--- src/rtl/lector_ram_pkg.sv ---
// Shared definitions for the cellular-RAM sample reader: FSM encoding,
// address limit and RAM control line levels.
`timescale 1ns/1ps
package lector_ram_pkg;

  typedef enum logic [1:0] {
    Reposo  = 2'd0,
    Acceso  = 2'd1,
    Entrega = 2'd2,
    Fallo   = 2'd3
  } estado_t;

  localparam logic [25:0] LIMITE_SUP_DEF = 26'h0FFFFFF;

  // RAM control strobes are all active low.
  localparam logic CTRL_ACTIVO   = 1'b0;
  localparam logic CTRL_INACTIVO = 1'b1;

  function automatic logic en_rango(input logic [25:0] dir, input logic [25:0] limite);
    return dir <= limite;
  endfunction

endpackage

--- src/rtl/lector_ram.sv ---
// Read-only responder for the async cellular RAM: one word read per request,
// returning the word, the addressed byte and an out-of-range flag.
`timescale 1ns/1ps
module lector_ram
  import lector_ram_pkg::*;
#(
  parameter int unsigned CICLOS_ESPERA = 4,
  parameter logic [25:0] LIMITE_SUP    = LIMITE_SUP_DEF
) (
  input  logic        clk,
  input  logic        reset,
  input  logic        solicitud,
  input  logic [25:0] DireccionRAM,
  output logic        ocupado,
  output logic        DatoValido,
  output logic [15:0] Dato,
  output logic [7:0]  Muestra,
  output logic        FueraRango,
  output logic [22:0] MemAdr,
  input  logic [15:0] MemDB,
  output logic        RamCS_n,
  output logic        MemOE_n,
  output logic        MemWE_n,
  output logic        RamAdv_n,
  output logic        RamClk,
  output logic        RamLB_n,
  output logic        RamUB_n
);

  localparam logic [3:0] ULTIMA = 4'(CICLOS_ESPERA - 1);

  estado_t    estado_q;
  logic [3:0] cuenta_q;
  logic       sel_alto_q;

  // Async mode, read only: these lines never move.
  assign MemWE_n  = CTRL_INACTIVO;
  assign RamAdv_n = CTRL_ACTIVO;
  assign RamClk   = 1'b0;

  always_ff @(posedge clk or posedge reset) begin
    if (reset) begin
      estado_q   <= Reposo;
      cuenta_q   <= '0;
      sel_alto_q <= 1'b0;
      ocupado    <= 1'b0;
      DatoValido <= 1'b0;
      Dato       <= '0;
      Muestra    <= '0;
      FueraRango <= 1'b0;
      MemAdr     <= '0;
      RamCS_n    <= CTRL_INACTIVO;
      MemOE_n    <= CTRL_INACTIVO;
      RamLB_n    <= CTRL_INACTIVO;
      RamUB_n    <= CTRL_INACTIVO;
    end else begin
      DatoValido <= 1'b0;
      unique case (estado_q)
        Reposo: begin
          if (solicitud) begin
            ocupado    <= 1'b1;
            cuenta_q   <= '0;
            sel_alto_q <= DireccionRAM[0];
            if (en_rango(DireccionRAM, LIMITE_SUP)) begin
              estado_q <= Acceso;
              MemAdr   <= DireccionRAM[23:1];
              RamCS_n  <= CTRL_ACTIVO;
              MemOE_n  <= CTRL_ACTIVO;
              RamLB_n  <= CTRL_ACTIVO;
              RamUB_n  <= CTRL_ACTIVO;
            end else begin
              // Out of range: report straight away, RAM stays deselected.
              estado_q   <= Fallo;
              DatoValido <= 1'b1;
              FueraRango <= 1'b1;
            end
          end
        end
        Acceso: begin
          if (cuenta_q == ULTIMA) begin
            Dato       <= MemDB;
            Muestra    <= sel_alto_q ? MemDB[15:8] : MemDB[7:0];
            FueraRango <= 1'b0;
            DatoValido <= 1'b1;
            RamCS_n    <= CTRL_INACTIVO;
            MemOE_n    <= CTRL_INACTIVO;
            RamLB_n    <= CTRL_INACTIVO;
            RamUB_n    <= CTRL_INACTIVO;
            estado_q   <= Entrega;
          end else begin
            cuenta_q <= cuenta_q + 4'd1;
          end
        end
        Entrega, Fallo: begin
          ocupado  <= 1'b0;
          estado_q <= Reposo;
        end
        default: begin
          ocupado  <= 1'b0;
          estado_q <= Reposo;
        end
      endcase
    end
  end

endmodule

--- config.mk ---
export PLATFORM = ihp-sg13g2
export DESIGN_NAME = lector_ram
export DESIGN_NICKNAME = d
export VERILOG_FILES = /design/src/rtl/lector_ram_pkg.sv /design/src/rtl/lector_ram.sv
export SDC_FILE = /design/constraint.sdc
export NUM_CORES = 1
export LEC_CHECK = 0
export ABC_AREA = 1
export BUFFER_PORTS_ARGS = -buffer_cell sg13g2_buf_4
export CORE_MARGIN = 20
export CORE_UTILIZATION = 45
export DETAILED_ROUTE_END_ITERATION = 7
export GPL_TIMING_DRIVEN = 0
export PLACE_DENSITY = 0.78
export SETUP_SLACK_MARGIN = 0.5
export SKIP_LAST_GASP = 1
export SYNTH_ARGS = -nofsm -noshare
export SYNTH_HDL_FRONTEND = slang
export SYNTH_SLANG_ARGS = --single-unit
--- constraint.sdc ---
create_clock -name clk -period 1.55 [get_ports clk]
set_input_delay 0.31 -clock clk [delete_from_list [all_inputs] [get_ports clk]]
set_output_delay 0.31 -clock clk [all_outputs]
set_load 0.01 [all_outputs]
== Yosys cells after proc, flatten, opt, wreduce, memory -nomap -nowiden ==
Cells that the tools add are included.

* Equality and inequality tests: 9
* Multiplexer cells: 22
* Add/sub/neg operators: 1
* Reductions and logical operators: 12
* Order comparisons: 1

{| class="wikitable"
|+ Operators with widths
! operator !! number
|-
| 26-bit by 24-bit <= comparator with 1-bit output, second input constant || 1
|-
| 1-bit two-way mux || 10
|-
| 2-bit inequality test, second input constant || 5
|-
| 4-bit two-way mux || 2
|-
| 8-bit two-way mux || 1
|-
| 1-bit case mux with 2 select lines || 4
|-
| 4-bit case mux with 2 select lines || 1
|-
| 2-bit AND reduction || 4
|-
| 4-bit AND reduction || 2
|-
| 2-bit two-way mux || 3
|-
| 2-bit case mux with 3 select lines || 1
|-
| 3-bit AND reduction || 2
|-
| 4-bit by 1-bit adder with 4-bit output, second input constant || 1
|-
| 2-bit == test, second input constant || 2
|-
| 4-bit by 2-bit == test with 1-bit output, second input constant || 1
|-
| 2-bit nonzero test || 2
|-
| 2-bit by 1-bit == test with 1-bit output, second input constant || 1
|-
| 2-bit zero test || 1
|-
| 2-bit OR reduction || 1
|}

* Flip-flop bits (word level): 58
* Logic and storage cells: 55

== Depth between registers and ports, before layout ==
Gate-level depths: netlist of run 1.

* Depth after elaboration: 4
* Depth in mapped cells: 8
* Gate-level depth less buffers: 8

== Worst setup path after synthesis of run 1 ==
No wires, ideal clock.

* Path type: input to register
* Start point: in solicitud
* End point: reg MemAdr[10]
* Cell stages on the path: 5
* Path buffers: 1
* Required time: 1432 ps
* Arrival: 842 ps
* Path slack: 590 ps
* Setup time: 118 ps
* Path through: inv_2 nor3_2 nand2_2 buf_8 mux2_1

* Longest elaborated chain between the ends: 1

{| class="wikitable"
|+ Ends and longest elaborated chain
! what !! RTL line !! text
|-
| from (decl) || lector_ram.sv:12 || <nowiki>input logic solicitud,</nowiki>
|-
| 3-bit AND reduction (no line) || -- ||
|-
| to (signal assigned) || lector_ram.sv:66 || <nowiki>MemAdr <= DireccionRAM[23:1];</nowiki>
|-
| to (decl) || lector_ram.sv:19 || <nowiki>output logic [22:0] MemAdr,</nowiki>
|}

Every way passes these cells.
A chain may end at the register's enable or synchronous reset.

==> impl_metrics.yaml, run 1 <==
run_status:
  status: "finished with violations"
  failed_checks: "max-fanout violations"
route:
  drc: 0
  vias_per_cell: 5.20
  dr.pass1.iters: 4
  routed_wirelength_um: 10100
  avgRoutedWirePerCell_um: 26.8
  ant_nets: 0
  vias: 1961
  drt_iter0_drc: 87
place:
  routabilityCongestion: 0.540
  dpl.hpwl_um: 7930
  place_ws_ns: 0.222
  io_buffers: 98
  post_dp_cell_area_um2: 6010
critical_path:
  required_ns: 1.24
  end_kind: "output port"
  r2r_setup_slack_ns: 0.56
  crit_type: "register to output port"
  startpoint_type: "register"
  cp_max_fo: 5
  cp.arrival_ns: 0.71
power_and_ir_drop:
  p_int_mw: 4.98
  p_leak_nw: 224
  peakVddDrop_mv: 8.57
  seq_power_share: 0.509
  p_switching_mw: 1.50
  swShare: 0.231
  p_clk_frac: 0.187
  pwr-share-comb: 0.304
  power.density_nw_per_um2: 960
clocking:
  cts-htree-levels: 4
  cts.sinks: 58
  path_clk_slew_ns: 0.03
  clockBufferDepth: 2
  clk_latency_ns: 0.33
  cts_hold_buf: 0
  cts_tree: "done"
  numCtsBuffers: 17
  cts_root_buffer: "buf_4"
timing:
  fin_ws_ns: 0.527
  slew_viol_final: 0
  finalSetupTns_ns: 0
  fin_crit_sh: 0.660
  finalSetupViolCount: 0
  skew_ns: 0.00189
  slew_headroom: 0.904
  grt_setup_unrepaired: "yes"
  fin_crit_ns: 1.02
  hold_violations: 0
  tightest_slew_ns: 0.241
  fmax_ghz: 0.977
  drv_fanout: 1
floorplan:
  tapCellCount: 0
  core.rowCount: 25
  io_pins: 102
  dieWidth_um: 139
  start_util: 0.476
  die_h_um: 139
  core_um2: 9340
  dieArea_um2: 19400
global_routing:
  grtUsageTotal: 0.0711
  metal2_usage: 0.175
  top_usage_layer: "Metal2"
  grt_pass1_wl_um: 14900
  grt_max_degree: 17
  antenna_found_initial: 0
  grt_pass1_vias: 2111
  metal4_usage: 0
  metal3_usage: 0.116
  grt_overflow_total: 0
final_layout:
  final_util: 0.722
  diodes: 0
  synthToLayoutAreaGrowth_pct: 51.7
  drive_gt1_frac: 0.401
  final_design_area_no_fill_um2: 6750
  fin_nets: 418
synthesis:
  synth_warnings: 1
  synth.distinct_cells: 21
  syn_avg_cell_area_um2: 19.7
  ys_seq_area_frac: 0.639
  ys_seq_elements: 58
  synth_area_um2: 4450
  synth_cells: 226
flow_run:
  cap_violations: 0
min_path:
  holdCritPathClass: "primary input to register"
[synthesized netlist by cell type (all sizes together)]
cell type,instances,area share
dfrbpq,58,0.64
nand2,49,0.083
o21ai,35,0.071
inv,31,0.039
mux2,24,0.10
buf,15,0.037
nand3,3,0.0061
nor2,3,0.0057
a21oi,2,0.0041
a22oi,1,0.0024
nand4,1,0.0024
nor3,1,0.0037
tiehi,1,0.0016
tielo,1,0.0016
xnor2,1,0.0033
[routing by layer]
layer   wire length [um]  vias to the layer above
Metal5                 0                        -
Metal2              5570                      887
Metal4                50                        0
Metal3              4460                       13
Metal1                 -                     1061
[final cells by class]
| cell class | instances | area, um^2 |
|---|---|---|
| multi-input combinational | 120 | 1260 |
| sequential | 58 | 2840 |
| clock inverter | 6 | 32.7 |
| clock buffer | 17 | 392 |
| tie | 3 | 21.8 |
| fill | 435 | 2600 |
| buffer | 15 | 236 |
| timing repair buffer | 127 | 1780 |
| inverter | 31 | 180 |
[critical path, cell delays in order (launching register included)]
cell and delay (ns):
dfrbpq_1 0.18, inv_2 0.05, buf_1 0.07, buf_4 0.09
[sequential cells by signal, indices dropped and copies added (netlist names)]
name,cells
Dato,16
DatoValido,1
FueraRango,1
MemAdr,23
Muestra,8
RamUB_n,1
cuenta_q,4
estado_q,2
ocupado,1
sel_alto_q,1
[through the flow]
step	hold slack (ns)	cells	total power [mW]
5_1_grt	0.143	377	6.79
3_3_place_gp	0.281	325	5.10
4_1_cts	0.153	370	6.42
6_report	0.161	377	6.48
3_5_place_dp	0.284	343	5.18
2_1_floorplan	0.284	227	4.03
[power by group through the flow]
stage | Combinational (mW) | Sequential (mW) | Clock (mW)
floorplan | 0.660 | 3.37 | 0
global placement | 1.81 | 3.29 | 0
detailed placement | 1.88 | 3.30 | 0
CTS | 1.90 | 3.30 | 1.23
global route | 2.14 | 3.36 | 1.29
finish | 1.97 | 3.30 | 1.21
[final timing paths]
path                                   from    endpoint  cells past startpoint
worst min-delay path               MemDB[7]     Dato[7]                      3
worst max register to register  cuenta_q[1]     Dato[1]                     10
worst min register to register      Dato[9]     Dato[9]                      2
max in group asynchronous             reset   MemAdr[6]                      5
worst max-delay path                RamUB_n     RamLB_n                      3
min in group asynchronous             reset  MemAdr[16]                      4
[cells by family after synthesis]
kind of cell / count (synthesis) / share of synthesized area
buf+inv: 46 / 0.0759
other cells: 2 / 0.00326
flops: 58 / 0.639
mux: 24 / 0.0999
compound gates: 38 / 0.0779
simple gates: 57 / 0.101
xor+xnor: 1 / 0.00326
[what timing repair did]
action                     4_1_cts  5_1_grt
pin swaps                        5        6
setup endpoints to repair       39       42
setup buffers                    4        7
gates resized for setup         12       21
[layout by cell type, fill, tap and decap left out]
cell / n
xnor2_1: 1
mux2_1: 19
tiehi: 1
buf_4: 100
nor3_2: 1
nand2_2: 5
o21ai_1: 35
inv_2: 6
buf_16: 5
buf_1: 29
nor2_1: 1
buf_8: 20
nand2_1: 44
a22oi_1: 1
tielo: 2
nor2_2: 2
inv_1: 31
buf_2: 5
nand4_1: 1
a21oi_1: 2
dfrbpq_1: 56
dfrbpq_2: 2
nand3_1: 3
mux2_2: 5
Power figures use the tool's default switching activity.
==> run 2, diff against run 1 <==
CORE_UTILIZATION = 49   (was 45)
PLACE_DENSITY = 0.81   (was 0.78)
clock period = 1 ns   (was 1.55 ns; I/O delays follow)
==> run 2 against run 1 <==
  * The flow now stops in global routing
  * Synthesized cell count did not move
  * Synthesized area did not move
==> impl_metrics.yaml, run 2 <==
place:
  routabilityCongestion: 0.543
  dpl.hpwl_um: 8040
  post_dp_cell_area_um2: 6150
  io_buffers: 98
timing:
  grt_worst_setup_endpoint: "cuenta_q[3]$_DFFE_PP0P_/D"
  worst_endpoint_kind: "register input"
synthesis:
  synth_warnings: 1
  synth_most_common_cell: "dfrbpq_1"
  syn_avg_cell_area_um2: 19.7
  synth_top_cells_by_area: "dfrbpq_1, mux2_1, nand2_1"
  synth.distinct_cells: 21
  ys_seq_area_frac: 0.639
  ys_seq_elements: 58
  synth_cells: 226
  synth_top_area_frac: 0.639
  synth_area_um2: 4450
  yosys-top-cells-count: "dfrbpq_1, nand2_1, o21ai_1"
  synth_largest_area_cell: "dfrbpq_1"
  ys.flop_type: "dfrbpq_1"
run_status:
  lastStage: "global routing"
  error_line: "[ERROR DPL-0038] Utilization greater than 100%, impossible to legalize"
  status: "stopped before the end"
floorplan:
  die_h_um: 135
  start_util: 0.516
  core.rowCount: 24
  io_pins: 102
  dieWidth_um: 135
global_routing:
  grt_max_degree: 17
clocking:
  cts_root_buffer: "buf_4"
  cts-htree-levels: 4
  clockBufferDepth: 2
  numCtsBuffers: 17
  cts.sinks: 58
## run 2: cell counts after synthesis
No cell type changed its count.
## run 2: metrics by stage
step                worst slack, ns  hold WS [ns]  cells  TNS (ns)
detailed placement           -0.425         0.282    343    -11.90
CTS                         -0.0193        0.0277    451   -0.0753
global placement            -0.0239         0.280    325    -0.302
floorplan                     0.160         0.284    227         0
## run 2: cells by family after synthesis
kind of cell / after synthesis / share of synthesized area
xor gates and xnor gates: 1 / 0.00326
AOI/OAI and AO/OA: 38 / 0.0779
DFF: 58 / 0.639
muxes: 24 / 0.0999
other: 2 / 0.00326
and+or+nand+nor: 57 / 0.101
buffers and inverters: 46 / 0.0759
## run 2: timing repair
item,4_1_cts
setup endpoints to repair,155
gates resized for setup,174
setup buffers,77
pin swaps,10
hold buffers,0
==> run 3, diff against run 2 <==
CORE_UTILIZATION = 35   (was 49)
PLACE_DENSITY = not set   (was 0.81)
PLACE_DENSITY_LB_ADDON = 0.15   (was not set)
SETUP_SLACK_MARGIN = not set   (was 0.5)
==> run 3 against run 2 <==
  * The flow now finishes, with violations (max-fanout violations)
==> impl_metrics.yaml, run 3 (same netlist as run 1, synthesis figures left out) <==
run_status:
  status: "finished with violations"
  failed_checks: "max-fanout violations"
final_layout:
  drive_gt1_frac: 0.410
  diodes: 0
  layout_commonest_cell: "buf_4"
  stdcell_count: 383
  largest_reg_flops: 23
  fillCellCount: 666
  ff_latch_area_um2: 2850
  synthToLayoutAreaGrowth_pct: 53.2
  fin_nets: 424
  reg_top3: "MemAdr (23), Dato (16), Muestra (8)"
  multi_input_area_um2: 1270
  final_cell_mix: "buf_4, dfrbpq_1, nand2_1"
  top_register: "MemAdr"
flow_run:
  cap_violations: 0
timing:
  fmax_ghz: 1.04
  drv_fanout: 1
  fin_crit_ns: 0.964
  fin_crit_sh: 0.964
  slew_headroom: 0.901
  tightest_slew_ns: 0.248
  hold_violations: 0
  finalSetupTns_ns: 0
  finalSetupViolCount: 0
  skew_ns: 0.00282
  grt_setup_unrepaired: "yes"
  slew_viol_final: 0
clocking:
  cts_hold_buf: 0
  cts-htree-levels: 4
  clockBufferDepth: 2
  path_clk_slew_ns: 0.03
  cts_root_buffer: "buf_4"
  numCtsBuffers: 17
  cts.sinks: 58
  cts_tree: "done"
  clk_latency_ns: 0.33
floorplan:
  tapCellCount: 0
  dieWidth_um: 153
  start_util: 0.361
  core_um2: 12300
  die_h_um: 153
  io_pins: 102
  dieArea_um2: 23300
  core.rowCount: 29
global_routing:
  top_usage_layer: "Metal2"
  metal4_usage: 0.000390
  grt_pass1_wl_um: 15700
  grt_pass1_vias: 2190
  antenna_found_initial: 0
  metal2_usage: 0.174
  grt_max_degree: 17
  metal3_usage: 0.0912
  grt_overflow_total: 0
  grtUsageTotal: 0.0638
power_and_ir_drop:
  p_leak_nw: 404
  power.density_nw_per_um2: 1480
  peakVddDrop_mv: 14.0
route:
  vias: 1966
  routed_wirelength_um: 10300
  drc: 0
  vias_per_cell: 5.13
  ant_nets: 0
  dr.pass1.iters: 4
  drt_iter0_drc: 74
  avgRoutedWirePerCell_um: 26.9
place:
  dpl.cell_count: 343
  dpl.hpwl_um: 7970
  routabilityCongestion: 0.527
  io_buffers: 98
critical_path:
  startpoint_type: "register"
  end_kind: "register"
  required_ns: 1.20
  cp.arrival_ns: 1.17
  cp_max_fo: 8
  crit_type: "register to register"
min_path:
  holdCritPathClass: "primary input to register"
-- run 3: final timing paths --
| kind | startpoint | endpoint | slack (ns) | cells after the start |
|---|---|---|---|---|
| worst min-delay path | MemDB[7] | Dato[7] | 0.04 | 3 |
| worst min register to register | Muestra[7] | Muestra[7] | 0.29 | 2 |
| worst max-delay path | cuenta_q[1] | Dato[4] | 0.04 | 10 |
| max in group asynchronous | reset | Dato[10] | 0.47 | 4 |
| min in group asynchronous | reset | Muestra[0] | 0.21 | 3 |
| worst max register to register | cuenta_q[1] | Dato[4] | 0.04 | 10 |
-- run 3: worst max-delay path, cell delays in order, from the launching register on --
cell and delay [ns]:
dfrbpq_2 0.19, nand2_2 0.06, inv_2 0.04, nand2_2 0.05, inv_2 0.04, nand2_2 0.06
buf_8 0.09, buf_16 0.07, buf_8 0.08, buf_16 0.08, o21ai_1 0.08
-- run 3: report_power, final --
part | switching, mW | internal [mW] | total, mW
Clock | 0.694 | 1.22 | 1.92
Combinational | 1.24 | 1.84 | 3.07
Sequential | 0.417 | 4.70 | 5.12
Total | 2.35 | 7.76 | 10.1
-- run 3: metrics by stage --
| step | util | power [mW] | area (um^2) | hold slack, ns | setup slack, ns |
|---|---|---|---|---|---|
| 2_1_floorplan | - | 6.25 | 4460 | 0.284 | 0.0919 |
| 3_3_place_gp | 0.478 | 7.94 | 5880 | 0.281 | -0.221 |
| 3_5_place_dp | 0.488 | 8.03 | 6010 | 0.283 | -0.323 |
| 4_1_cts | 0.545 | 10.1 | 6720 | 0.0288 | 0.00210 |
| 5_1_grt | 0.554 | 10.7 | 6820 | 0.0211 | -0.0295 |
| 6_report | 0.554 | 10.1 | 6820 | 0.0411 | 0.0364 |
-- run 3: what timing repair did --
item	CTS	global route
endpoints found under the setup margin	39	37
gates resized for setup	26	13
pin swaps	6	9
setup buffers	13	9
gates cloned	0	0
endpoints found under the hold margin	0	0
-- run 3: per-layer routing --
layer,up-vias,routed length (um)
Metal5,-,0
Metal4,0,81
Metal3,18,4160
Metal2,879,6050
Metal1,1069,-
-- run 3: layout make-up --
type                    instances  share of cell area
clock inverters                 6             0.00479
clock buffers                  17              0.0575
repair buffers                136               0.277
multi-input cells             120               0.186
inverters                      31              0.0264
plain buffers                  12              0.0279
flip-flops and latches         58               0.418
tie cells                       3             0.00319
==> run 4, diff against run 3 <==
CELL_PAD_IN_SITES_DETAIL_PLACEMENT = 1   (was not set)
CELL_PAD_IN_SITES_GLOBAL_PLACEMENT = 2   (was not set)
CORE_UTILIZATION = 32   (was 35)
RECOVER_POWER = 25   (was not set)
==> run 4 against run 3 <==
  * Via count down 0.66%
  * Critical path depth unchanged
  * The run still ends with max-fanout violations unresolved
  * Critical path type unchanged
  * Clock skew up 0.0031 ns
  * Global-route usage down 0.11 points
  * Setup slack better by 0.018 ns
  * Largest power group unchanged
  * Sequential share of layout area about the same
  * Largest cell class unchanged
  * Maximum frequency up 1.9%
  * Total power up 0.11%
  * Flip-flop and latch count unchanged
==> impl_metrics.yaml, run 4 (same netlist as run 1, synthesis figures left out) <==
place:
  dpl.hpwl_um: 8550
  dpl.cell_count: 343
  routabilityCongestion: 0.500
  io_buffers: 98
route:
  drc: 0
  vias: 1953
  routed_wirelength_um: 11200
  ant_nets: 0
  avgRoutedWirePerCell_um: 28.7
  drt_iter0_drc: 45
  vias_per_cell: 5.03
  dr.pass1.iters: 4
timing:
  fmax_ghz: 1.06
  finalSetupViolCount: 0
  skew_ns: 0.00593
  grt_setup_unrepaired: "yes"
  tightest_slew_ns: 0.240
  slew_headroom: 0.904
  fin_crit_ns: 0.945
  hold_violations: 0
  drv_fanout: 1
  fin_crit_sh: 0.945
  slew_viol_final: 0
power_and_ir_drop:
  power.total_mw: 10.1
  p_leak_nw: 435
  peakVddDrop_mv: 16.4
  power.density_nw_per_um2: 1480
critical_path:
  required_ns: 1.21
  cp_max_fo: 2
  crit_type: "register to register"
  end_kind: "register"
  rr_worst_depth: 10
  cp.arrival_ns: 1.16
  startpoint_type: "register"
final_layout:
  top_register: "MemAdr"
  multi_input_area_um2: 1270
  final_cell_mix: "buf_4, dfrbpq_1, nand2_1"
  synthToLayoutAreaGrowth_pct: 53.3
  fin_nets: 429
  ff_latch_area_um2: 2850
  stdcell_count: 388
  fillCellCount: 862
  drive_gt1_frac: 0.394
  diodes: 0
  layout_commonest_cell: "buf_4"
  reg_top3: "MemAdr (23), Dato (16), Muestra (8)"
  largest_reg_flops: 23
min_path:
  holdCritPathClass: "primary input to register"
  holdPathStages: 3
flow_run:
  cap_violations: 0
global_routing:
  grtUsageTotal: 0.0627
  grt_max_degree: 17
  antenna_found_initial: 0
  grt_pass1_wl_um: 16400
  grt_pass1_vias: 2254
  grt_overflow_total: 0
clocking:
  clk_latency_ns: 0.33
  path_clk_slew_ns: 0.03
  numCtsBuffers: 17
  cts.sinks: 58
  cts_root_buffer: "buf_4"
  cts_tree: "done"
  cts-htree-levels: 4
  clockBufferDepth: 2
floorplan:
  start_util: 0.334
  dieArea_um2: 24900
  tapCellCount: 0
  core_um2: 13300
  core.rowCount: 30
  die_h_um: 158
  dieWidth_um: 158
  io_pins: 102
run_status:
  failed_checks: "max-fanout violations"
  status: "finished with violations"
[run 4: cell count changes in the layout (fill, tap and decap cells not counted)]
cell	before	now
buf_1	32	41
buf_2	5	3
buf_8	23	21
a21oi_1	2	1
a21oi_2	0	1
inv_1	31	32
inv_2	6	5
[run 4: metrics by stage]
stage               instance area (um^2)  setup TNS [ns]  worst slack, ns  hold slack, ns  utilization
floorplan                           4460               0           0.0919           0.284            -
global placement                    5880          -12.00           -0.216           0.280        0.441
detailed placement                  6010          -10.26           -0.332           0.284        0.451
CTS                                 6790         -0.0136          -0.0136          0.0329        0.510
global route                        6820         -0.0829          -0.0372          0.0175        0.511
finish                              6820               0           0.0547          0.0430        0.511
[run 4: area by class of cell]
type,instances,share of cell area
clock buffers,17,0.0575
plain buffers,12,0.0311
flip-flops and latches,58,0.418
multi-input cells,120,0.186
repair buffers,141,0.273
clock inverters,6,0.00479
inverters,31,0.0261
tie cells,3,0.00319
[run 4: worst max-delay path, stage by stage (launching register included)]
cell and delay [ns]:
dfrbpq_2 0.19, nand2_2 0.06, buf_1 0.07, buf_1 0.06, buf_1 0.07, buf_1 0.07, buf_1 0.06, buf_1 0.08
a21oi_2 0.06, nand3_1 0.08, nand2_1 0.04
[run 4: power by group]
group | switching, mW | internal, mW
clock network | 0.676 | 1.22
logic | 1.26 | 1.82
registers | 0.431 | 4.70
[run 4: metal layers]
layer,share of wire,up-vias,routed length (um),track usage
Metal4,0.00018,0,2,0
Metal2,0.58,863,6450,0.161
Metal3,0.42,2,4710,0.0969
Metal5,0,-,0,0
Metal1,-,1088,-,-
[run 4: final timing paths]
check	from	to	slack [ns]
worst min-delay path	MemDB[2]	Dato[2]	0.04
worst min register to register	Dato[9]	Dato[9]	0.29
worst max-delay path	cuenta_q[1]	cuenta_q[2]	0.05
worst max register to register	cuenta_q[1]	cuenta_q[2]	0.05
max in group asynchronous	reset	MemAdr[6]	0.18
min in group asynchronous	reset	MemAdr[18]	0.23
[run 4: timing repair]
item	CTS	global route
pin swaps	6	6
hold buffers	0	0
setup buffers	27	3
resized for setup	26	14
endpoints found under the setup margin	39	47
endpoints found under the hold margin	0	0
